The PDK used here is IHP SG13G2 with a modified .lib file: the timing, capacitance and power values were changed, while the .lef, .gds and wire RC files are unchanged. All results below are for the modified .lib, and differ from what the original PDK gives.

`src/rtl/nbcac_encoder_stream_20_if.sv`:
```
// rtl/nbcac_encoder_stream_20_if.sv - data-in and codeword-out handshake bundle for the NBCAC stream encoder

interface nbcac_encoder_stream_20_if #(
  parameter int DATA_W = 14,
  parameter int CODE_W = 20,
  parameter int CNT_W  = 16
);
  logic [DATA_W-1:0] datain;
  logic              data_valid;
  logic              data_ready;
  logic [CODE_W:1]   codeout;
  logic              code_valid;
  logic              code_ready;
  logic [CNT_W-1:0]  code_count;

  // Word source and link driver side
  modport master (
    output datain, data_valid, code_ready,
    input  data_ready, codeout, code_valid, code_count
  );

  // Encoder side
  modport slave (
    input  datain, data_valid, code_ready,
    output data_ready, codeout, code_valid, code_count
  );
endinterface

```
`src/rtl/nbcac_encoder_stream_20.sv`:
```
// rtl/nbcac_encoder_stream_20.sv - two-stage streaming NBCAC encoder with handoff counter

// Fibonacci-weighted crosstalk-avoidance code: wire k carries weight
// 1,2,3,5,8,... (weight k = weight k-1 + weight k-2). The greedy
// most-significant-first pick yields the unique codeword with no two
// adjacent ones, and the data word is the weighted sum of the set wires.
module nbcac_14di_encoder_core (
  input  logic [13:0] v,
  output logic [20:1] d
);
  localparam logic [14:0] WEIGHT [1:20] = '{
    15'd1,    15'd2,    15'd3,    15'd5,    15'd8,
    15'd13,   15'd21,   15'd34,   15'd55,   15'd89,
    15'd144,  15'd233,  15'd377,  15'd610,  15'd987,
    15'd1597, 15'd2584, 15'd4181, 15'd6765, 15'd10946
  };

  logic [14:0] rem;

  // Greedy Fibonacci decomposition from the heaviest wire down
  always_comb begin
    d   = '0;
    rem = {1'b0, v};
    for (int k = 20; k >= 1; k--) begin
      if (rem >= WEIGHT[k]) begin
        d[k] = 1'b1;
        rem  = rem - WEIGHT[k];
      end
    end
  end
endmodule

module nbcac_encoder_stream_20 #(
  parameter int DATA_W = 14,
  parameter int CODE_W = 20,
  parameter int CNT_W  = 16
) (
  input  logic                      clock,
  input  logic                      rst_n,
  input  logic                      flush,
  nbcac_encoder_stream_20_if.slave  bus
);
  logic [DATA_W-1:0] s1_data;
  logic              s1_valid;
  logic [CODE_W:1]   enc_word;
  logic [CODE_W:1]   codeout_q;
  logic              code_valid_q;
  logic [CNT_W-1:0]  count_q;
  logic              s1_load;
  logic              s2_load;
  logic              handoff;

  nbcac_14di_encoder_core u_core (
    .v (s1_data),
    .d (enc_word)
  );

  // s2 refills whenever it is empty or draining this cycle; s1 refills
  // whenever it is empty or moving into s2, giving full throughput.
  assign s2_load = s1_valid & (~code_valid_q | bus.code_ready);
  assign s1_load = ~s1_valid | s2_load;
  assign handoff = code_valid_q & bus.code_ready;

  assign bus.data_ready = s1_load & ~flush;
  assign bus.codeout    = codeout_q;
  assign bus.code_valid = code_valid_q;
  assign bus.code_count = count_q;

  // Stage 1: capture the incoming word; flush only drops the valid
  always_ff @(posedge clock or negedge rst_n) begin
    if (!rst_n) begin
      s1_data  <= '0;
      s1_valid <= 1'b0;
    end else if (flush) begin
      s1_valid <= 1'b0;
    end else if (s1_load) begin
      s1_data  <= bus.datain;
      s1_valid <= bus.data_valid;
    end
  end

  // Stage 2: register the codeword; it stays on the wires when idle
  always_ff @(posedge clock or negedge rst_n) begin
    if (!rst_n) begin
      codeout_q    <= '0;
      code_valid_q <= 1'b0;
    end else if (flush) begin
      code_valid_q <= 1'b0;
    end else if (s2_load) begin
      codeout_q    <= enc_word;
      code_valid_q <= 1'b1;
    end else if (handoff) begin
      code_valid_q <= 1'b0;
    end
  end

  // Count every codeword the link driver takes, including in a flush cycle
  always_ff @(posedge clock or negedge rst_n) begin
    if (!rst_n) begin
      count_q <= '0;
    end else if (handoff) begin
      count_q <= count_q + 1'b1;
    end
  end
endmodule

```
`src/flat_wrapper.sv`:
```
// flat-port wrapper written by rule: the top's interface ports become plain ports
module nbcac_encoder_stream_20_flat 
#(
  parameter int DATA_W = 14,
  parameter int CODE_W = 20,
  parameter int CNT_W  = 16
)
  (clock, rst_n, flush, bus_datain, bus_data_valid, bus_code_ready, bus_data_ready, bus_codeout, bus_code_valid, bus_code_count);
  nbcac_encoder_stream_20_if #(.DATA_W(DATA_W), .CODE_W(CODE_W), .CNT_W(CNT_W)) bus_i ();
  input  logic clock;
  input  logic rst_n;
  input  logic flush;
  input wire logic [$bits(bus_i.datain)-1:0] bus_datain;
  input wire logic [$bits(bus_i.data_valid)-1:0] bus_data_valid;
  input wire logic [$bits(bus_i.code_ready)-1:0] bus_code_ready;
  output wire logic [$bits(bus_i.data_ready)-1:0] bus_data_ready;
  output wire logic [$bits(bus_i.codeout)-1:0] bus_codeout;
  output wire logic [$bits(bus_i.code_valid)-1:0] bus_code_valid;
  output wire logic [$bits(bus_i.code_count)-1:0] bus_code_count;
  assign bus_i.datain = bus_datain;
  assign bus_i.data_valid = bus_data_valid;
  assign bus_i.code_ready = bus_code_ready;
  assign bus_data_ready = bus_i.data_ready;
  assign bus_codeout = bus_i.codeout;
  assign bus_code_valid = bus_i.code_valid;
  assign bus_code_count = bus_i.code_count;
  nbcac_encoder_stream_20 #(.DATA_W(DATA_W), .CODE_W(CODE_W), .CNT_W(CNT_W)) u_core (.clock(clock), .rst_n(rst_n), .flush(flush), .bus(bus_i));
endmodule
```
`config.mk`:
```
export PLATFORM = ihp-sg13g2
export DESIGN_NAME = nbcac_encoder_stream_20_flat
export DESIGN_NICKNAME = d
export VERILOG_FILES = /design/src/rtl/nbcac_encoder_stream_20_if.sv /design/src/rtl/nbcac_encoder_stream_20.sv /design/src/flat_wrapper.sv
export SDC_FILE = /design/constraint.sdc
export NUM_CORES = 1
export LEC_CHECK = 0
export BUFFER_PORTS_ARGS = -buffer_cell sg13g2_buf_1
export CORE_AREA = 30 30 274 217
export CTS_BUF_LIST = sg13g2_buf_8
export DETAILED_ROUTE_END_ITERATION = 16
export DIE_AREA = 0 0 304 247
export HOLD_SLACK_MARGIN = 0.1
export LIB_FILES = /design/modified/sg13g2_stdcell_typ_1p20V_25C.lib
export PLACE_DENSITY = 0.41
export SYNTH_ARGS = -nofsm -noshare
export SYNTH_HDL_FRONTEND = slang
export SYNTH_SLANG_ARGS = --single-unit
```
`constraint.sdc`:
```
create_clock -name clock -period 8.9 [get_ports clock]
set_input_delay 0.89 -clock clock [delete_from_list [all_inputs] [get_ports clock]]
set_output_delay 0.89 -clock clock [all_outputs]
set_load 0.02 [all_outputs]
```
`ihp-sg13g2_excerpts/config.mk`:
```
# From ihp-sg13g2/config.mk (excerpt)
# The design's config.mk overrides what is set with ?=.
export DONT_USE_CELLS += \
sg13g2_lgcp_1 \
sg13g2_sighold \
sg13g2_slgcp_1 \
sg13g2_dfrbp_2
export CORE_MARGIN ?= 17.5
export PLACE_DENSITY ?= 0.65
export MIN_ROUTING_LAYER    ?= Metal2
export MAX_ROUTING_LAYER    ?= Metal5
```
`ihp-sg13g2_excerpts/tech.lef`:
```
# From ihp-sg13g2/lef/sg13g2_tech.lef (excerpt)
LAYER Metal1
  TYPE ROUTING ;
  DIRECTION HORIZONTAL ;
  PITCH 0.42 ;
  WIDTH 0.16 ;
END Metal1
LAYER Metal2
  TYPE ROUTING ;
  DIRECTION VERTICAL ;
  PITCH 0.48 ;
  WIDTH 0.20 ;
END Metal2
LAYER Metal3
  TYPE ROUTING ;
  DIRECTION HORIZONTAL ;
  PITCH 0.42 ;
  WIDTH 0.20 ;
END Metal3
LAYER Metal4
  TYPE ROUTING ;
  DIRECTION VERTICAL ;
  PITCH 0.48 ;
  WIDTH 0.20 ;
END Metal4
LAYER Metal5
  TYPE ROUTING ;
  DIRECTION HORIZONTAL ;
  PITCH 0.42 ;
  WIDTH 0.20 ;
END Metal5
# From ihp-sg13g2/lef/sg13g2_stdcell.lef (excerpt)
SITE CoreSite
  CLASS CORE ;
  SIZE 0.48 BY 3.78 ;
END CoreSite
```
`ihp-sg13g2_excerpts/setRC.tcl`:
```
# From ihp-sg13g2/setRC.tcl (excerpt)
# Resistance in kohm and capacitance in pF, per um of wire. Final timing uses extracted values instead.
set_layer_rc -layer Metal2 -resistance 2.53519E-03 -capacitance 1.69121E-04
set_layer_rc -layer Metal3 -resistance 1.54329E-03 -capacitance 1.82832E-04
set_layer_rc -layer Metal4 -resistance 6.31424E-04 -capacitance 1.66454E-04
set_layer_rc -layer Metal5 -resistance 6.84051E-04 -capacitance 8.57431E-05
set_wire_rc -signal -resistance 2.07259E-03 -capacitance 1.73072E-04
set_wire_rc -clock -resistance 2.48603E-03 -capacitance 1.44812E-04
```
`ihp-sg13g2_excerpts/modified/cells.lib`:
```
/* modified .lib (not the original values) */
/* Excerpt of the modified library that the flow read. Cells: for some kinds of gate, the type with
   the most total area after synthesis (run 1). Some cells of the worst setup path after synthesis
   (run 1) are included. Delay tables are given for some arcs of that path, cut to the rows and
   columns near its slews and loads. Of an arc's conditions, only those that set its delay on the
   path are kept. Further tables are examples, with their first few index points only. Other cells,
   attributes and tables are omitted. */
/* /design/modified/sg13g2_stdcell_typ_1p20V_25C.lib (modified) */
library (sg13g2_stdcell_typ_1p20V_25C) {
  delay_model : table_lookup;
  capacitive_load_unit (1,pf);
  leakage_power_unit : "1pW";
  time_unit : "1ns";
  voltage_unit : "1V";
  input_threshold_pct_fall : 50;
  input_threshold_pct_rise : 50;
  nom_voltage : 1.2;
  output_threshold_pct_fall : 50;
  output_threshold_pct_rise : 50;
  slew_lower_threshold_pct_fall : 20;
  slew_lower_threshold_pct_rise : 20;
  slew_upper_threshold_pct_fall : 80;
  slew_upper_threshold_pct_rise : 80;
  power_lut_template (POWER_7x7ds1) {
    variable_1 : input_transition_time;
    variable_2 : total_output_net_capacitance;
  }
  lu_table_template (TIMING_DELAY_7x7ds1) {
    variable_1 : input_net_transition;
    variable_2 : total_output_net_capacitance;
  }
  power_lut_template (passive_POWER_7x1ds1) {
    variable_1 : input_transition_time;
  }
  cell (sg13g2_a21o_1) {
    area : 12.7008;
    pin (X) {
      direction : "output";
      function : "((A1*A2)+B1)";
      max_capacitance : 0.3;
      timing () {
        related_pin : "B1";
        timing_sense : positive_unate;
        timing_type : combinational;
        when : "(A1 * !A2)";
        cell_rise (TIMING_DELAY_7x7ds1) {
          index_1 ("0.174, 0.3294");
          index_2 ("0.001, 0.0234");
          values ( \
            "0.08656, 0.142706", \
            "0.110282, 0.170232" \
          );
        }
      }
    }
    pin (A1) {
      direction : "input";
      capacitance : 0.00334262;
    }
    pin (A2) {
      direction : "input";
      capacitance : 0.00345303;
    }
    pin (B1) {
      direction : "input";
      capacitance : 0.0032369;
    }
  }
  cell (sg13g2_a21oi_1) {
    area : 9.072;
    cell_leakage_power : 92.7264;
    pin (Y) {
      direction : "output";
      function : "!((A1*A2)+B1)";
      max_capacitance : 0.3;
      internal_power () {
        related_pin : "B1";
        rise_power (POWER_7x7ds1) {
          index_1 ("0.0186, 0.0966, 0.174");
          index_2 ("0.001, 0.0234");
          values ( \
            "0.00341741, 0.00409925", \
            "0.00332683, 0.00372002", \
            "0.0035615, 0.00360336" \
          );
        }
      }
    }
    pin (A1) {
      direction : "input";
      capacitance : 0.00370712;
    }
    pin (A2) {
      direction : "input";
      capacitance : 0.00375087;
    }
    pin (B1) {
      direction : "input";
      capacitance : 0.0035403;
    }
  }
  cell (sg13g2_and2_1) {
    area : 9.072;
    cell_leakage_power : 115.592;
    pin (X) {
      direction : "output";
      function : "(A*B)";
      max_capacitance : 0.3;
      timing () {
        related_pin : "A";
        timing_sense : positive_unate;
        timing_type : combinational;
        cell_rise (TIMING_DELAY_7x7ds1) {
          index_1 ("0.0186, 0.0966, 0.174");
          index_2 ("0.001, 0.0234");
          values ( \
            "0.0450823, 0.0918558", \
            "0.0669713, 0.114407", \
            "0.0813355, 0.129333" \
          );
        }
      }
    }
    pin (A) {
      direction : "input";
      capacitance : 0.00310192;
    }
    pin (B) {
      direction : "input";
      capacitance : 0.00309407;
    }
  }
  cell (sg13g2_buf_1) {
    area : 7.2576;
    cell_leakage_power : 124.658;
    pin (X) {
      direction : "output";
      function : "A";
      max_capacitance : 0.3;
    }
    pin (A) {
      direction : "input";
      capacitance : 0.00325928;
    }
  }
  cell (sg13g2_buf_8) {
    area : 23.5872;
    pin (X) {
      direction : "output";
      function : "A";
      max_capacitance : 2.4;
      timing () {
        related_pin : "A";
        timing_sense : positive_unate;
        timing_type : combinational;
        cell_fall (TIMING_DELAY_7x7ds1) {
          index_1 ("0.0186, 0.0966");
          index_2 ("0.001, 0.1872");
          values ( \
            "0.0743881, 0.151729", \
            "0.118234, 0.197002" \
          );
        }
      }
    }
    pin (A) {
      direction : "input";
      capacitance : 0.0123347;
    }
  }
  cell (sg13g2_dfrbpq_1) {
    area : 48.9888;
    cell_leakage_power : 536.042;
    pin (Q) {
      direction : "output";
      function : "IQ";
      max_capacitance : 0.3;
      timing () {
        related_pin : "CLK";
        timing_sense : non_unate;
        timing_type : rising_edge;
        cell_fall (TIMING_DELAY_7x7ds1) {
          index_1 ("0.0186, 0.0966");
          index_2 ("0.001, 0.0234, 0.039");
          values ( \
            "0.135771, 0.184024, 0.214483", \
            "0.168867, 0.217231, 0.247811" \
          );
        }
      }
    }
    pin (CLK) {
      direction : "input";
      capacitance : 0.00276968;
      internal_power () {
        rise_power (passive_POWER_7x1ds1) {
          index_1 ("0.0186, 0.0966");
          values ( \
            "0.0117096, 0.0113001" \
          );
        }
      }
    }
    pin (D) {
      direction : "input";
      capacitance : 0.00141962;
    }
    pin (RESET_B) {
      direction : "input";
      capacitance : 0.00508666;
    }
    ff (IQ,IQN) {
      clear : "RESET_B'";
      clocked_on : "CLK";
      next_state : "D";
    }
  }
  cell (sg13g2_inv_1) {
    area : 5.4432;
    cell_leakage_power : 63.0032;
    pin (Y) {
      direction : "output";
      function : "!(A)";
      max_capacitance : 0.3;
      timing () {
        related_pin : "A";
        timing_sense : negative_unate;
        timing_type : combinational;
        cell_rise (TIMING_DELAY_7x7ds1) {
          index_1 ("0.0186, 0.0966, 0.174");
          index_2 ("0.001, 0.0234");
          values ( \
            "0.0178913, 0.0738603", \
            "0.0346551, 0.11082", \
            "0.0430296, 0.140096" \
          );
        }
      }
    }
    pin (A) {
      direction : "input";
      capacitance : 0.00289612;
    }
  }
  cell (sg13g2_mux2_1) {
    area : 18.144;
    cell_leakage_power : 204.461;
    pin (X) {
      direction : "output";
      function : "(!S*A0)+(S*A1)";
      max_capacitance : 0.3;
      timing () {
        related_pin : "S";
        timing_sense : negative_unate;
        timing_type : combinational;
        when : "(A0 * !A1)";
        cell_fall (TIMING_DELAY_7x7ds1) {
          index_1 ("0.0186, 0.0966, 0.174");
          index_2 ("0.001, 0.0234");
          values ( \
            "0.184347, 0.27223", \
            "0.228749, 0.316536", \
            "0.257044, 0.344673" \
          );
        }
      }
    }
    pin (A0) {
      direction : "input";
      capacitance : 0.00386496;
    }
    pin (A1) {
      direction : "input";
      capacitance : 0.00400961;
    }
    pin (S) {
      direction : "input";
      capacitance : 0.00701993;
    }
  }
  cell (sg13g2_nand2_1) {
    area : 7.2576;
    cell_leakage_power : 59.3093;
    pin (Y) {
      direction : "output";
      function : "!(A*B)";
      max_capacitance : 0.3;
    }
    pin (A) {
      direction : "input";
      capacitance : 0.0041846;
    }
    pin (B) {
      direction : "input";
      capacitance : 0.00431827;
    }
  }
  cell (sg13g2_nand3b_1) {
    area : 12.7008;
    pin (Y) {
      direction : "output";
      function : "!(!A_N*B*C)";
      max_capacitance : 0.3;
      timing () {
        related_pin : "A_N";
        timing_sense : positive_unate;
        timing_type : combinational;
        cell_fall (TIMING_DELAY_7x7ds1) {
          index_1 ("0.0186, 0.0966");
          index_2 ("0.001, 0.0234, 0.039");
          values ( \
            "0.0753866, 0.211916, 0.304304", \
            "0.106632, 0.243181, 0.335833" \
          );
        }
      }
    }
    pin (A_N) {
      direction : "input";
      capacitance : 0.00322271;
    }
    pin (B) {
      direction : "input";
      capacitance : 0.00431098;
    }
    pin (C) {
      direction : "input";
      capacitance : 0.00433527;
    }
  }
  cell (sg13g2_nor2_1) {
    area : 7.2576;
    cell_leakage_power : 52.2418;
    pin (Y) {
      direction : "output";
      function : "!(A+B)";
      max_capacitance : 0.3;
    }
    pin (A) {
      direction : "input";
      capacitance : 0.00364882;
    }
    pin (B) {
      direction : "input";
      capacitance : 0.00350287;
    }
  }
  cell (sg13g2_nor4_2) {
    area : 21.7728;
    pin (Y) {
      direction : "output";
      function : "!(A+B+C+D)";
      max_capacitance : 0.6;
      timing () {
        related_pin : "C";
        timing_sense : negative_unate;
        timing_type : combinational;
        cell_fall (TIMING_DELAY_7x7ds1) {
          index_1 ("0.0966, 0.174, 0.3294, 0.6408");
          index_2 ("0.001, 0.0468");
          values ( \
            "0.0693705, 0.156734", \
            "0.0892166, 0.201397", \
            "0.115316, 0.268874", \
            "0.148606, 0.36683" \
          );
        }
      }
    }
    pin (A) {
      direction : "input";
      capacitance : 0.00691066;
    }
    pin (B) {
      direction : "input";
      capacitance : 0.00686059;
    }
    pin (C) {
      direction : "input";
      capacitance : 0.00680647;
    }
    pin (D) {
      direction : "input";
      capacitance : 0.00664076;
    }
  }
  cell (sg13g2_o21ai_1) {
    area : 9.072;
    cell_leakage_power : 145.636;
    pin (Y) {
      direction : "output";
      function : "!((A1+A2)*B1)";
      max_capacitance : 0.3;
      timing () {
        related_pin : "A2";
        timing_sense : negative_unate;
        timing_type : combinational;
        cell_rise (TIMING_DELAY_7x7ds1) {
          index_1 ("0.0186, 0.0966");
          index_2 ("0.001, 0.0234");
          values ( \
            "0.0561444, 0.207709", \
            "0.0843815, 0.241912" \
          );
        }
      }
      internal_power () {
        related_pin : "B1";
        rise_power (POWER_7x7ds1) {
          index_1 ("0.0186, 0.0966, 0.174");
          index_2 ("0.001, 0.0234, 0.039");
          values ( \
            "0.00160531, 0.00209212, 0.00208489", \
            "0.00145993, 0.00186839, 0.00190533", \
            "0.00160048, 0.00173127, 0.00186052" \
          );
        }
      }
    }
    pin (A1) {
      direction : "input";
      capacitance : 0.00458531;
    }
    pin (A2) {
      direction : "input";
      capacitance : 0.00454322;
    }
    pin (B1) {
      direction : "input";
      capacitance : 0.0043651;
    }
  }
  cell (sg13g2_or3_1) {
    area : 12.7008;
    cell_leakage_power : 76.8115;
    pin (X) {
      direction : "output";
      function : "(A+B+C)";
      max_capacitance : 0.3;
      timing () {
        related_pin : "A";
        timing_sense : positive_unate;
        timing_type : combinational;
        cell_rise (TIMING_DELAY_7x7ds1) {
          index_1 ("0.0186, 0.0966, 0.174");
          index_2 ("0.001, 0.0234, 0.039");
          values ( \
            "0.045835, 0.0938599, 0.124894", \
            "0.0748638, 0.123169, 0.154174", \
            "0.0945997, 0.14368, 0.174659" \
          );
        }
      }
    }
    pin (A) {
      direction : "input";
      capacitance : 0.00332061;
    }
    pin (B) {
      direction : "input";
      capacitance : 0.00323537;
    }
    pin (C) {
      direction : "input";
      capacitance : 0.00307594;
    }
  }
  cell (sg13g2_xnor2_1) {
    area : 14.5152;
    cell_leakage_power : 229.825;
    pin (Y) {
      direction : "output";
      function : "!(A^B)";
      max_capacitance : 0.3;
      timing () {
        related_pin : "A";
        timing_sense : non_unate;
        timing_type : combinational;
        cell_rise (TIMING_DELAY_7x7ds1) {
          index_1 ("0.0186, 0.0966, 0.174");
          index_2 ("0.001, 0.0234, 0.039");
          values ( \
            "0.0375333, 0.128626, 0.190679", \
            "0.0565371, 0.150822, 0.213127", \
            "0.0683426, 0.169993, 0.232836" \
          );
        }
      }
    }
    pin (A) {
      direction : "input";
      capacitance : 0.00730833;
    }
    pin (B) {
      direction : "input";
      capacitance : 0.0066148;
    }
  }
}
```
Results with the modified .lib:
The excerpt's cells in the synthesized netlist (run 1)
{ "synth_cells_by_type": {"columns": ["cell", "count", "area_um2"], "rows": [
  ["dfrbpq_1", 52, 2547.4],
  ["o21ai_1", 103, 934.4],
  ["a21oi_1", 100, 907.2],
  ["nand2_1", 105, 762.0],
  ["xnor2_1", 48, 696.7],
  ["a21o_1", 50, 635.0],
  ["nor2_1", 86, 624.2],
  ["mux2_1", 22, 399.2],
  ["buf_1", 47, 341.1],
  ["and2_1", 31, 281.2],
  ["or3_1", 22, 279.4],
  ["nor4_2", 11, 239.5],
  ["buf_8", 9, 212.3],
  ["inv_1", 31, 168.7],
  ["nand3b_1", 12, 152.4],
  ["other types (22)", 369, 4101.4],
  ["total", 1098, 13282.2]
]} }

Worst setup path after synthesis (run 1), arc by arc
Ideal clock, no wire load.
{ "synth_launch": {"kind": "reg2reg", "launch_clk_at_ns": 0.0000} }
{ "synth_arcs": {"columns": ["cell", "arc", "edges", "input_transition_ns", "fanout", "load_pF", "cell_delay_ns"], "rows": [
  ["dfrbpq_1", "CLK -> Q", "rise -> fall", 0.0000, 1, 0.0121, 0.1518],
  ["buf_8", "A -> X", "fall -> fall", 0.0408, 8, 0.0312, 0.0995],
  ["nor4_2", "A -> Y", "fall -> rise", 0.0329, 6, 0.0229, 0.3045],
  ["a221oi_1", "A1 -> Y", "rise -> fall", 0.3089, 3, 0.0149, 0.1852],
  ["nor3_2", "A -> Y", "fall -> rise", 0.1447, 5, 0.0204, 0.2384],
  ["nor4_2", "C -> Y", "rise -> fall", 0.2055, 2, 0.0086, 0.1145],
  ["o21ai_1", "A2 -> Y", "fall -> rise", 0.0752, 1, 0.0038, 0.0964],
  ["buf_2", "A -> X", "rise -> rise", 0.0788, 7, 0.0310, 0.1550],
  ["nand3_1", "B -> Y", "rise -> fall", 0.0878, 3, 0.0114, 0.1416],
  ["a221oi_1", "A2 -> Y", "fall -> rise", 0.1203, 1, 0.0033, 0.1407],
  ["buf_1", "A -> X", "rise -> rise", 0.0921, 7, 0.0269, 0.1853],
  ["a21oi_1", "A1 -> Y", "rise -> fall", 0.1392, 2, 0.0078, 0.0918],
  ["[25 not listed]", null, null, null, null, null, null],
  ["mux2_1", "S -> X", "rise -> fall", 0.0392, 2, 0.0078, 0.2227],
  ["a221oi_1", "A2 -> Y", "fall -> rise", 0.0653, 1, 0.0056, 0.1420],
  ["buf_4", "A -> X", "rise -> rise", 0.1119, 8, 0.0310, 0.1693],
  ["a21oi_1", "B1 -> Y", "rise -> fall", 0.0600, 2, 0.0074, 0.0419],
  ["a22oi_1", "A2 -> Y", "fall -> rise", 0.0606, 4, 0.0152, 0.1294],
  ["nor4_1", "C -> Y", "rise -> fall", 0.1361, 1, 0.0070, 0.1093],
  ["nor4_2", "A -> Y", "fall -> rise", 0.0713, 3, 0.0111, 0.2327],
  ["a21o_1", "B1 -> X", "rise -> rise", 0.1945, 1, 0.0045, 0.0985],
  ["o21ai_1", "B1 -> Y", "rise -> fall", 0.0308, 1, 0.0051, 0.0497],
  ["buf_4", "A -> X", "fall -> fall", 0.0652, 6, 0.0246, 0.1195],
  ["nand3b_1", "A_N -> Y", "fall -> fall", 0.0412, 1, 0.0036, 0.1001],
  ["a22oi_1", "B1 -> Y", "fall -> rise", 0.0723, 1, 0.0014, 0.0645]
]} }
{ "synth_capture": {"arrival_ns": 7.5214, "required_ns": 8.7901, "setup_slack_ns": 1.2688} }

Results with the modified .lib:
==> results, run 1 <==
- STA classifies the critical path startpoint as a register.
- During placement, the flow inserted port buffers numbering 56.
- In this design, the stage delay of the slowest critical-path cell is 360 ps.
- The DRC violations left is 0.
- The number of tap instances is 0.
- The largest area contributor in the netlist is dfrbpq_1.
- The horizontal die dimension is 304 um.
- Detailed routing inserted a total of 8348 vias.
- The via count of the first global-routing pass came to 8501.
- The final routed wire length divided by cell count is 27.9 um.
- The average instance area after synthesis is 12.1 sq um.
- Data on the critical path arrives at its endpoint at 8510 ps.
- Measured against its own limit, the worst slew margin works out to 79.9%.
- The TritonCTS clock tree is built.
- Based on the critical path, the design can be clocked at up to 0.119 GHz.
- Global routing used 5.91% of the available tracks.
- The area growth from synthesis to layout is 8.39%.
- The run finished with clean final reports.
- The master cell of the clock root buffer is buf_8.
- After routing the design area is 14400 sq um.
- Entering global routing, the biggest net connects 9 pins.
- The fraction of final layout cells with drive strength greater than 1 is 5.94%.
- The max-cap violation count is 0.
- The count of different cell masters after synthesis is 37.
- The I/O pin count is 57.
- The vertical die dimension is 247 um.
- The number of levels the H-tree was split into is 3.
- Along the worst hold path, the cell count comes to 1.
- The clock passes through at most 2 buffers.
- The origin of the critical flop-to-flop path is u_core.s1_data[12].
- Prior to clock tree synthesis, the placed netlist has a worst setup slack of 86.8 ps.
- The portion of the post-synthesis area used by sequential elements is 19.2%.
- The end of the worst register-to-register path is u_core.bus.codeout[1].
- Global routing finished with a remaining overflow of 0.
- The via density per instance is 6.70.
- The worst endpoint required time is 9030 ps.
- Detailed placement ended at an HPWL of 28800 um.
- The final layout contains routed wiring with a total length of 34800 um.
- Counting cells, the worst reg-to-reg path comes to 50.
- The cell with the largest stage delay on the worst path is o21ai_1.
- The final clock period utilization by the worst path is 94.1%.
- The path with the worst hold slack has its endpoint at u_core.bus.code_count[15].
- The wire length of the first global-routing pass is 54100 um.
- The register-to-register setup slack is 530 ps.
- The full die area is 75100 sq um.
- The critical path is of the register to register type.
- Clock tree synthesis found a total of 52 sinks.
- After layout, the minimum clock period comes to 8370 ps.
- The post-synthesis instance area is 13300 sq um.
- In this run, the number of DRC markers left after iteration 0 of detailed routing was 371.
- After clock tree synthesis, the clock-pin slew on the worst setup and hold paths is 40 ps.
- Leaving out fill and tap cells, the most frequent cells in the layout are buf_1 (207), o21ai_1 (103), nand2_1 (102).
- The library cell used most frequently in the layout, excluding fill and tap cells, is buf_1.
- For this run, the number of Yosys warnings is 1.
- The number of antenna violations at the first check in global routing is 0.
- The net count after synthesis is 1117.
- The core area is 45100 sq um.
- The final weighted congestion in routability-driven placement is 0.501.
- The number of max-fanout violations in the final report is 0.
- The number of standard-cell rows in the floorplan is 49.
- The final layout contains 1263 nets.
- The cell count after synthesis is 1098.
- After synthesis, the largest area contributor takes up 19.2% of total cell area.
- The endpoint class of the critical path is a register.
- The count of final setup violators is 0.
- For this configuration, the core starts out at a cell density of 29.5%.
- The origin of the worst min-delay path is u_core.bus.code_count[15].
- TritonCTS created 9 clock buffers.
- Buffers inserted to repair hold after CTS numbered 0.
- At the later pin of the worst-skew pair, clock insertion delay measures 240 ps.
- The final max-slew violation count is 0.
- The most common flop cell mapped by yosys is dfrbpq_1.
- Yosys attributes the largest share of cell area to dfrbpq_1 (19%), o21ai_1 (7.0%), a21oi_1 (6.8%).
- For the pin with the worst max-slew slack, the measured transition is 505 ps.
- Counting flops and latches in the post-synthesis netlist gives 52.
- The placed standard-cell area is 13500 sq um.
- The minimum setup slack in the final design is 525 ps.
- For the final database, setup skew stands at 5.38 ps.
- The maximum fanout along the worst path is 8.
- The path class of the tightest hold or removal check is register to register.
- The repair_antennas step left the layout with diodes totalling 0.
- The final hold violation count is 0.
- The detailed-router iteration count before antenna repair is 5.
- Across all hold checks on the routed design, the worst slack comes to 236 ps.
- The number of antenna-violating nets in the routed design is 0.
[cell type report]
class,count,area (sq um)
clock buffers,9,212
clock inverters,4,21.8
fillers,3149,30700
inverters,31,169
multi-input cells,923,9750
flip-flops and latches,52,2550
repair buffers,227,1700
[per-stage QoR]
| step | util [%] | TNS, ps | std cells |
|---|---|---|---|
| CTS | 30.5 | 0 | 1176 |
| floorplan | - | 0 | 1098 |
| finish | 31.9 | 0 | 1246 |
| global route | 31.9 | -183 | 1246 |
| detailed placement | 30.0 | 0 | 1163 |
| global placement | 30.0 | 0 | 1163 |
[logic make-up after synthesis]
| logic type | share of synthesized area (%) |
|---|---|
| DFF | 19.2 |
| xor gates and xnor gates | 6.56 |
| AOI/OAI and AO/OA | 26.1 |
| and+or+nand+nor | 36.6 |
| muxes | 3.31 |
| buffers and inverters | 8.22 |
[repair_timing]
| item | in CTS | in global routing |
|---|---|---|
| endpoints found under the setup margin | 0 | 8 |
| resized for setup | 0 | 17 |
| setup buffers | 0 | 70 |
[synthesized netlist by cell type (12+ instances only)]
cell and count:
a22oi_1 26, nand3b_1 12, dfrbpq_1 52, or2_1 18, nor4_1 20, o21ai_1 103
and2_1 31, and3_1 21, a21o_1 50, xnor2_1 48, nand3_1 65, a221oi_1 45
nand2b_1 14, nor2_1 86, buf_1 47, or3_1 22, nand2_1 105, nand4_1 23
inv_1 31, nor3_1 44, a21oi_1 100, buf_2 28, mux2_1 22, xor2_1 12
[sequential cells by signal, summed over array words and instances (netlist names)]
register	cells
u_core.bus.code_valid	1
u_core.bus.codeout	20
u_core.s1_valid	1
u_core.bus.code_count	16
u_core.s1_data	14
[critical path: cells and delay by family (launching register included)]
family                 cells  cell delay [ps]
AO/OA/AOI/OAI             16             2470
XOR/XNOR                   1              240
buffers and inverters     14             2340
flip-flops                 1              230
multiplexers               1              270
AND/OR/NAND/NOR           18             2690
[per-layer routing]
layer / up-vias / GRT usage (%) / routed length (um)
Metal1: 4316 / - / -
Metal2: 3905 / 12.2 / 15600
Metal3: 122 / 11.4 / 18400
Metal4: 5 / 0 / 672
Metal5: - / 0 / 16
[worst max-delay path by stage]
stage	start	endpoint	slack, ps	cells past startpoint
CTS	u_core.s1_data[12]	u_core.bus.codeout[1]	60	42
floorplan	u_core.s1_data[2]	u_core.bus.codeout[1]	1270	48
global placement	u_core.s1_data[12]	u_core.bus.codeout[1]	40	42
detailed placement	u_core.s1_data[12]	u_core.bus.codeout[1]	90	42
global route	u_core.s1_data[12]	u_core.bus.codeout[1]	-80	58
finish	u_core.s1_data[12]	u_core.bus.codeout[1]	530	50
Power of run 1 is left out: the tool's default activity adds up to more than one toggle a clock period on the data nets, which glitch-free logic cannot reach.
==> inputs of run 2 (changes only) <==
--- a/config.mk
+++ b/config.mk
@@ -6,13 +6,15 @@
 export NUM_CORES = 1
 export LEC_CHECK = 0
 export BUFFER_PORTS_ARGS = -buffer_cell sg13g2_buf_1
+export CELL_PAD_IN_SITES_DETAIL_PLACEMENT = 1
+export CELL_PAD_IN_SITES_GLOBAL_PLACEMENT = 1
 export CORE_AREA = 30 30 274 217
 export CTS_BUF_LIST = sg13g2_buf_8
 export DETAILED_ROUTE_END_ITERATION = 16
 export DIE_AREA = 0 0 304 247
 export HOLD_SLACK_MARGIN = 0.1
 export LIB_FILES = /design/modified/sg13g2_stdcell_typ_1p20V_25C.lib
-export PLACE_DENSITY = 0.41
+export PLACE_DENSITY = 0.52
 export SYNTH_ARGS = -nofsm -noshare
 export SYNTH_HDL_FRONTEND = slang
 export SYNTH_SLANG_ARGS = --single-unit
Results with the modified .lib:
==> run 2 against run 1 <==
Against the previous run: non-clock buffer count decreased by 16; maximum frequency decreased by 0.64%; worst setup slack got worse by 54 ps; wire length increased by 6.9%; flip-flop and latch count unchanged; sequential share of layout area about the same; global-route usage increased by 0.31 points; clock skew increased by 1.0 ps; via count increased by 0.54%.
==> results, run 2 (synthesis results as in run 1) <==
- The flow ran to the end, and the final reports show no timing, DRC or antenna violations.
- The largest net degree at the start of global routing is 9 (unchanged).
- In the layout the commonest cells are buf_1 (188), o21ai_1 (103), nand2_1 (101).
- The I/O pin count is 57 (unchanged).
- The clock transition time at the flip-flop clock pins of the worst setup and hold paths is 40 ps (about the same).
- The area used by sequential logic in the layout is 2550 sq um (unchanged).
- The number of levels the H-tree was split into is 3 (unchanged).
- The count of cells along the worst register-to-register path is 50 (unchanged).
- The number of antenna violations at the first check in global routing is 0 (unchanged).
- The overall via count from detail_route came to 8393 (+0.54%).
- The vertical die dimension came to 247 um (unchanged).
- The delay of the slowest cell on the worst path is 320 ps (-40 ps).
- The highest attainable clock frequency was 0.119 GHz (-0.64%).
- The arrival time at the worst endpoint is 8550 ps (+40 ps).
- The initial detailed-routing violation count is 336 (-9.4%).
- The worst endpoint required time is 9020 ps (about the same).
- The largest clock skew in the final design is 6.40 ps (+1.02 ps).
- The number of standard-cell rows in the floorplan was 49 (unchanged).
- The total CTS buffers is 9 (unchanged).
- The flip-flop count of the largest register, all copies and words added is 20 (unchanged).
- Leaving out fill and tap cells, the most frequent cell in the layout is buf_1.
- The full die area is 75100 sq um (unchanged).
- The shortest period the worst path allows is 8430 ps (+53.9 ps).
- The number of antenna-violating nets in the routed design is 0 (unchanged).
- The DRC violations left is 0 (unchanged).
- The final max-slew violation count is 0 (unchanged).
- The worst hold path belongs to the class register to register.
- The post-placement setup slack is -319 ps (-406 ps).
- The register-to-register setup slack is 470 ps (-50 ps).
- The minimum setup slack in the final design is 471 ps (-53.9 ps).
- The number of cells after detailed placement is 1141 (-1.9%).
- The cell with the largest stage delay on the worst path is nor3_1.
- The source-to-sink clock delay at the later pin of the worst-skew pair is 240 ps (about the same).
- The effective utilization at floorplan was 29.5% (unchanged).
- The via count of the first global-routing pass came to 8823 (+3.8%).
- The worst setup path is captured at a register.
- The worst register-to-register path ends at u_core.bus.codeout[1].
- The area occupied by multi-input gates is 9810 sq um (+0.69%).
- The final routed wire length divided by cell count is 30.2 um (+8.3%).
- The max-cap violation count is 0 (unchanged).
- The layout filler cell count is 3497 (+11%).
- The total routing resource utilization after global routing is 6.22% (+0.31 points).
- The transition time at the pin with the least slew margin is 468 ps (-37.1 ps).
- The number of max-fanout violations in the final report was 0 (unchanged).
- The non-filler instance count after layout is 1230 (-1.3%).
- The tree is rooted in a buf_8.
- The final core utilization is 31.9% (about the same).
- The number of tap instances was 0 (unchanged).
- The total overflow reported by the global router came to 0 (unchanged).
- The worst register-to-register path begins at u_core.s1_data[1].
- The final net count is 1247 (-1.3%).
- The final weighted congestion in routability-driven placement came to 0.496 (-1.0%).
- The via density per instance is 6.82 (+1.8%).
- The horizontal die dimension is 304 um (unchanged).
- The number of buffers inserted for hold repair after clock tree synthesis came to 0 (unchanged).
- The critical path ends at u_core.bus.codeout[1].
- The detailed-route wire length is 37200 um (+6.9%).
- The critical path startpoint category is a register.
- The detailed-router iteration count before antenna repair came to 4 (-1).
- The count of final setup violators was 0 (unchanged).
- The worst setup path is of the register to register kind.
- The TritonCTS sink count came to 52 (unchanged).
- The core area was 45100 sq um (unchanged).
- The wire length of the first global-routing pass is 57300 um (+5.9%).
- The count of input and output buffers is 56 (unchanged).
- The TritonCTS clock tree is built.
- The relative max-transition margin is 81.3% (+1.5 points).
- The count of antenna diodes in the layout was 0 (unchanged).
- The final hold violation count came to 0 (unchanged).
- The fraction of final layout cells with drive strength greater than 1 is 6.99% (+1.1 points).
- The placed wire-length estimate came to 30500 um (+6.1%).
- The final clock period utilization by the worst path is 94.7% (+0.61 points).
- The deepest clock path buffer count was 2 (unchanged).
- The most used cell along the critical path is buf_1.
- The synthesis-to-finish area growth is 8.29% (about the same).
- In this run the worst setup path begins at u_core.s1_data[1].
- The maximum fanout along the worst path is 8 (unchanged).
run 2: cell type report:
type / instances / share of cell area (%)
sequential: 52 / 17.7
clock inverter: 4 / 0.151
inverter: 31 / 1.17
multi-input combinational: 923 / 68.2
clock buffer: 9 / 1.48
timing repair buffer: 211 / 11.3
run 2: routing by layer:
| metal | track usage (%) | vias to the layer above | wire, um |
|---|---|---|---|
| Metal5 | 0 | - | 48 |
| Metal2 | 12.8 | 4008 | 17000 |
| Metal1 | - | 4294 | - |
| Metal3 | 12.1 | 86 | 19600 |
| Metal4 | 0.00566 | 5 | 490 |
run 2: critical path: cells and delay by family (launching register included):
kind	cells	cell delay, ps
flops	1	250
buf+inv	15	2470
compound gates	14	2100
simple gates	20	3260
mux	1	270
run 2: what timing repair did:
item                       in CTS  in global routing
pin swaps                       2                 38
gates resized for setup         1                 30
setup endpoints to repair       6                  8
setup buffers                   9                 67
run 2: worst min path at each step:
stage,from,end,depth (start not counted)
detailed placement,u_core.bus.code_count[15],u_core.bus.code_count[15],1
CTS,u_core.bus.code_count[15],u_core.bus.code_count[15],1
global route,u_core.bus.code_count[15],u_core.bus.code_count[15],1
floorplan,u_core.bus.code_count[15],u_core.bus.code_count[15],1
global placement,u_core.bus.code_count[15],u_core.bus.code_count[15],1
finish,u_core.bus.code_count[15],u_core.bus.code_count[15],1
run 2: per-stage QoR:
stage	TNS, ps	hold WS, ps	cell area [sq um]
CTS	0	242	13600
global route	-421	261	14400
finish	0	237	14400
floorplan	0	267	13300
detailed placement	-1430	232	13300
global placement	-1250	230	13300
Power of run 2 is left out for the same reason.
==> inputs of run 3 (changes only) <==
==> constraint.sdc (replaced) <==
create_clock -name clock -period 9.8 [get_ports clock]
set_input_delay 0.98 -clock clock [delete_from_list [all_inputs] [get_ports clock]]
set_output_delay 0.98 -clock clock [all_outputs]
set_load 0.02 [all_outputs]
Results with the modified .lib:
==> run 3 against run 2 <==
Against the previous run: core utilization fell by 1.7 points; via count fell by 3.8%; flip-flop and latch count did not move; sequential share of layout area rose by 1.0 points; register-to-register slack improved by 320 ps; cell count fell by 6.2%; global-route usage barely moved; die area did not move.
==> results, run 3 (synthesis results as in run 1) <==
- The flow ran to the end, and the final reports show no timing, DRC or antenna violations.
- The worst hold path endpoint is u_core.bus.code_count[15].
- The endpoint class of the critical path is a register.
- The shortest period the worst path allows was 9010 ps (+580 ps).
- The transition time at the pin with the least slew margin is 571 ps (+103 ps).
- The number of antenna violations at the first check in global routing was 0 (unchanged).
- The count of cells along the worst register-to-register path came to 44 (-12%).
- The final routed wire length divided by cell count is 31.3 um (+3.6%).
- The delay of the slowest cell on the worst path came to 400 ps (+80 ps).
- The tree is rooted in a buf_8.
- On the critical path, the stage with the largest delay is an instance of nor4_2.
- The placed wire-length estimate is 30400 um (-0.58%).
- The number of levels the H-tree was split into came to 3 (unchanged).
- The instance count along the most critical hold path is 1 (unchanged).
- The placed standard-cell area is 13200 sq um (-1.1%).
- The effective utilization at floorplan is 29.5% (unchanged).
- The initial detailed-routing violation count was 295 (-12%).
- The final max-slew violation count is 0 (unchanged).
- The final cell area excluding filler cells came to 13600 sq um (-5.4%).
- The total CTS buffers is 9 (unchanged).
- The layout filler cell count is 3458 (-1.1%).
- The arrival time at the worst endpoint is 9140 ps (+590 ps).
- The Metal2 wire length is 16800 um (-0.90%).
- The TritonCTS clock tree is built.
- The maximum fanout along the worst path came to 8 (unchanged).
- The max-cap violation count is 0 (unchanged).
- The post-route setup TNS is 0 ps (unchanged).
- The final net count is 1171 (-6.1%).
- The core area is 45100 sq um (unchanged).
- The critical path class is register to register.
- The final weighted congestion in routability-driven placement was 0.496 (about the same).
- The worst min-delay path class is register to register.
- The highest attainable clock frequency is 0.111 GHz (-6.4%).
- The count of final setup violators is 0 (unchanged).
- The DRC violations left is 0 (unchanged).
- The total routing resource utilization after global routing is 6.18% (-0.034 points).
- The count of antenna diodes in the layout is 0 (unchanged).
- The vertical die dimension is 247 um (unchanged).
- The number of antenna-violating nets in the routed design was 0 (unchanged).
- The register-to-register setup slack is 790 ps (+320 ps).
- The worst endpoint required time is 9930 ps (+910 ps).
- The TritonCTS sink count is 52 (unchanged).
- The source-to-sink clock delay at the later pin of the worst-skew pair is 240 ps (about the same).
- The largest clock skew in the final design was 6.27 ps (-0.136 ps).
- The final hold violation count was 0 (unchanged).
- The horizontal die dimension was 304 um (unchanged).
- The deepest clock path buffer count is 2 (unchanged).
- The total overflow reported by the global router is 0 (unchanged).
- The count of input and output buffers came to 56 (unchanged).
- The via density per instance is 7.00 (+2.5%).
- The hold slack came to 238 ps (+0.371 ps).
- The largest net degree at the start of global routing is 9 (unchanged).
- The final clock period utilization by the worst path is 91.9% (-2.8 points).
- The flip-flop count of the largest register, all copies and words added is 20 (unchanged).
- The number of standard-cell rows in the floorplan is 49 (unchanged).
- The area used by sequential logic in the layout is 2550 sq um (unchanged).
- The end of the worst register-to-register path is u_core.bus.codeout[1].
- The full die area was 75100 sq um (unchanged).
- The I/O pin count is 57 (unchanged).
- The highest metal layer with signal wires is Metal4.
- The clock transition time at the flip-flop clock pins of the worst setup and hold paths is 40 ps (about the same).
- The number of tap instances came to 0 (unchanged).
- The number of max-fanout violations in the final report came to 0 (unchanged).
- The most used cell along the critical path is buf_1.
- The commonest non-fill, non-tap cell in the layout is buf_1.
- The via count of the first global-routing pass is 8827 (+0.045%).
- The origin of the critical flop-to-flop path is u_core.s1_data[8].
- STA classifies the critical path startpoint as a register.
- The library cells used most frequently in the layout, excluding fill and tap cells, are buf_1 (130), nand2_1 (105), o21ai_1 (103).
- The total Metal3 wirelength after detailed routing is 18900 um (-3.9%).
- The fraction of final layout cells with drive strength greater than 1 is 3.90% (-3.1 points).
- The overall via count from detail_route is 8073 (-3.8%).
- The detailed-route wire length was 36100 um (-2.8%).
- The detailed-router iteration count before antenna repair was 4 (unchanged).
- The detailed-routed wire length on Metal4 is 417 um (-15%).
- The relative max-transition margin is 77.2% (-4.1 points).
- The origin of the worst min-delay path is u_core.bus.code_count[15].
- The synthesis-to-finish area growth is 2.46%.
- Setup repair after global routing left no endpoint under its margin.
- The wire length of the first global-routing pass came to 57000 um (-0.55%).
- The area occupied by multi-input gates was 9650 sq um (-1.6%).
==> run 3: changes by cell type in the layout (fill, tap and decap cells not counted), moves of 2 or more <==
cell | before | now
nand2_1 | 101 | 105
nor3_1 | 38 | 44
nor2_1 | 83 | 86
a21oi_2 | 5 | 3
nor2_2 | 7 | 4
buf_1 | 188 | 130
nor4_2 | 19 | 12
nand2_2 | 5 | 1
buf_4 | 6 | 3
nor4_1 | 12 | 19
buf_2 | 16 | 2
nor3_2 | 13 | 7
a21oi_1 | 98 | 100
==> run 3: critical path: cells and delay by family, from the launching register on <==
family / cells / cell delay (ps)
buf+inv: 8 / 1510
compound gates: 13 / 2640
simple gates: 21 / 4030
xor+xnor: 1 / 120
flops: 1 / 190
mux: 1 / 390
==> run 3: worst max-delay path by stage <==
stage / startpoint / slack [ps] / cells after the start / end
global placement: u_core.s1_data[12] / 510 / 40 / u_core.bus.codeout[1]
detailed placement: u_core.s1_data[8] / 160 / 38 / u_core.bus.codeout[1]
global route: u_core.s1_data[3] / 7 / 45 / u_core.bus.codeout[1]
CTS: u_core.s1_data[8] / 90 / 38 / u_core.bus.codeout[1]
finish: u_core.s1_data[8] / 790 / 44 / u_core.bus.codeout[1]
floorplan: u_core.s1_data[2] / 2170 / 48 / u_core.bus.codeout[1]
==> run 3: repair_timing <==
item / 4_1_cts / 5_1_grt
setup endpoints to repair: 0 / 7
hold buffers: 0 / 0
setup buffers: 0 / 20
resized for setup: 0 / 1
==> run 3: layout make-up <==
| cell class | count | share of cell area [%] |
|---|---|---|
| repair buffers | 135 | 7.39 |
| inverters | 31 | 1.24 |
| clock inverters | 4 | 0.160 |
| flip-flops and latches | 52 | 18.7 |
| clock buffers | 9 | 1.56 |
| multi-input cells | 923 | 70.9 |
==> run 3: layer usage <==
| layer | up-vias | GRT usage, % |
|---|---|---|
| Metal4 | 0 | 0 |
| Metal3 | 74 | 11.7 |
| Metal5 | - | 0 |
| Metal2 | 3863 | 13.1 |
| Metal1 | 4136 | - |
==> run 3: metrics by stage <==
stage	cells	setup slack [ps]	util, %
5_1_grt	1154	7.03	30.2
6_report	1154	792	30.2
3_3_place_gp	1121	510	29.3
2_1_floorplan	1098	2170	-
3_5_place_dp	1121	156	29.3
4_1_cts	1134	90.9	29.8
Power of run 3 is left out for the same reason.
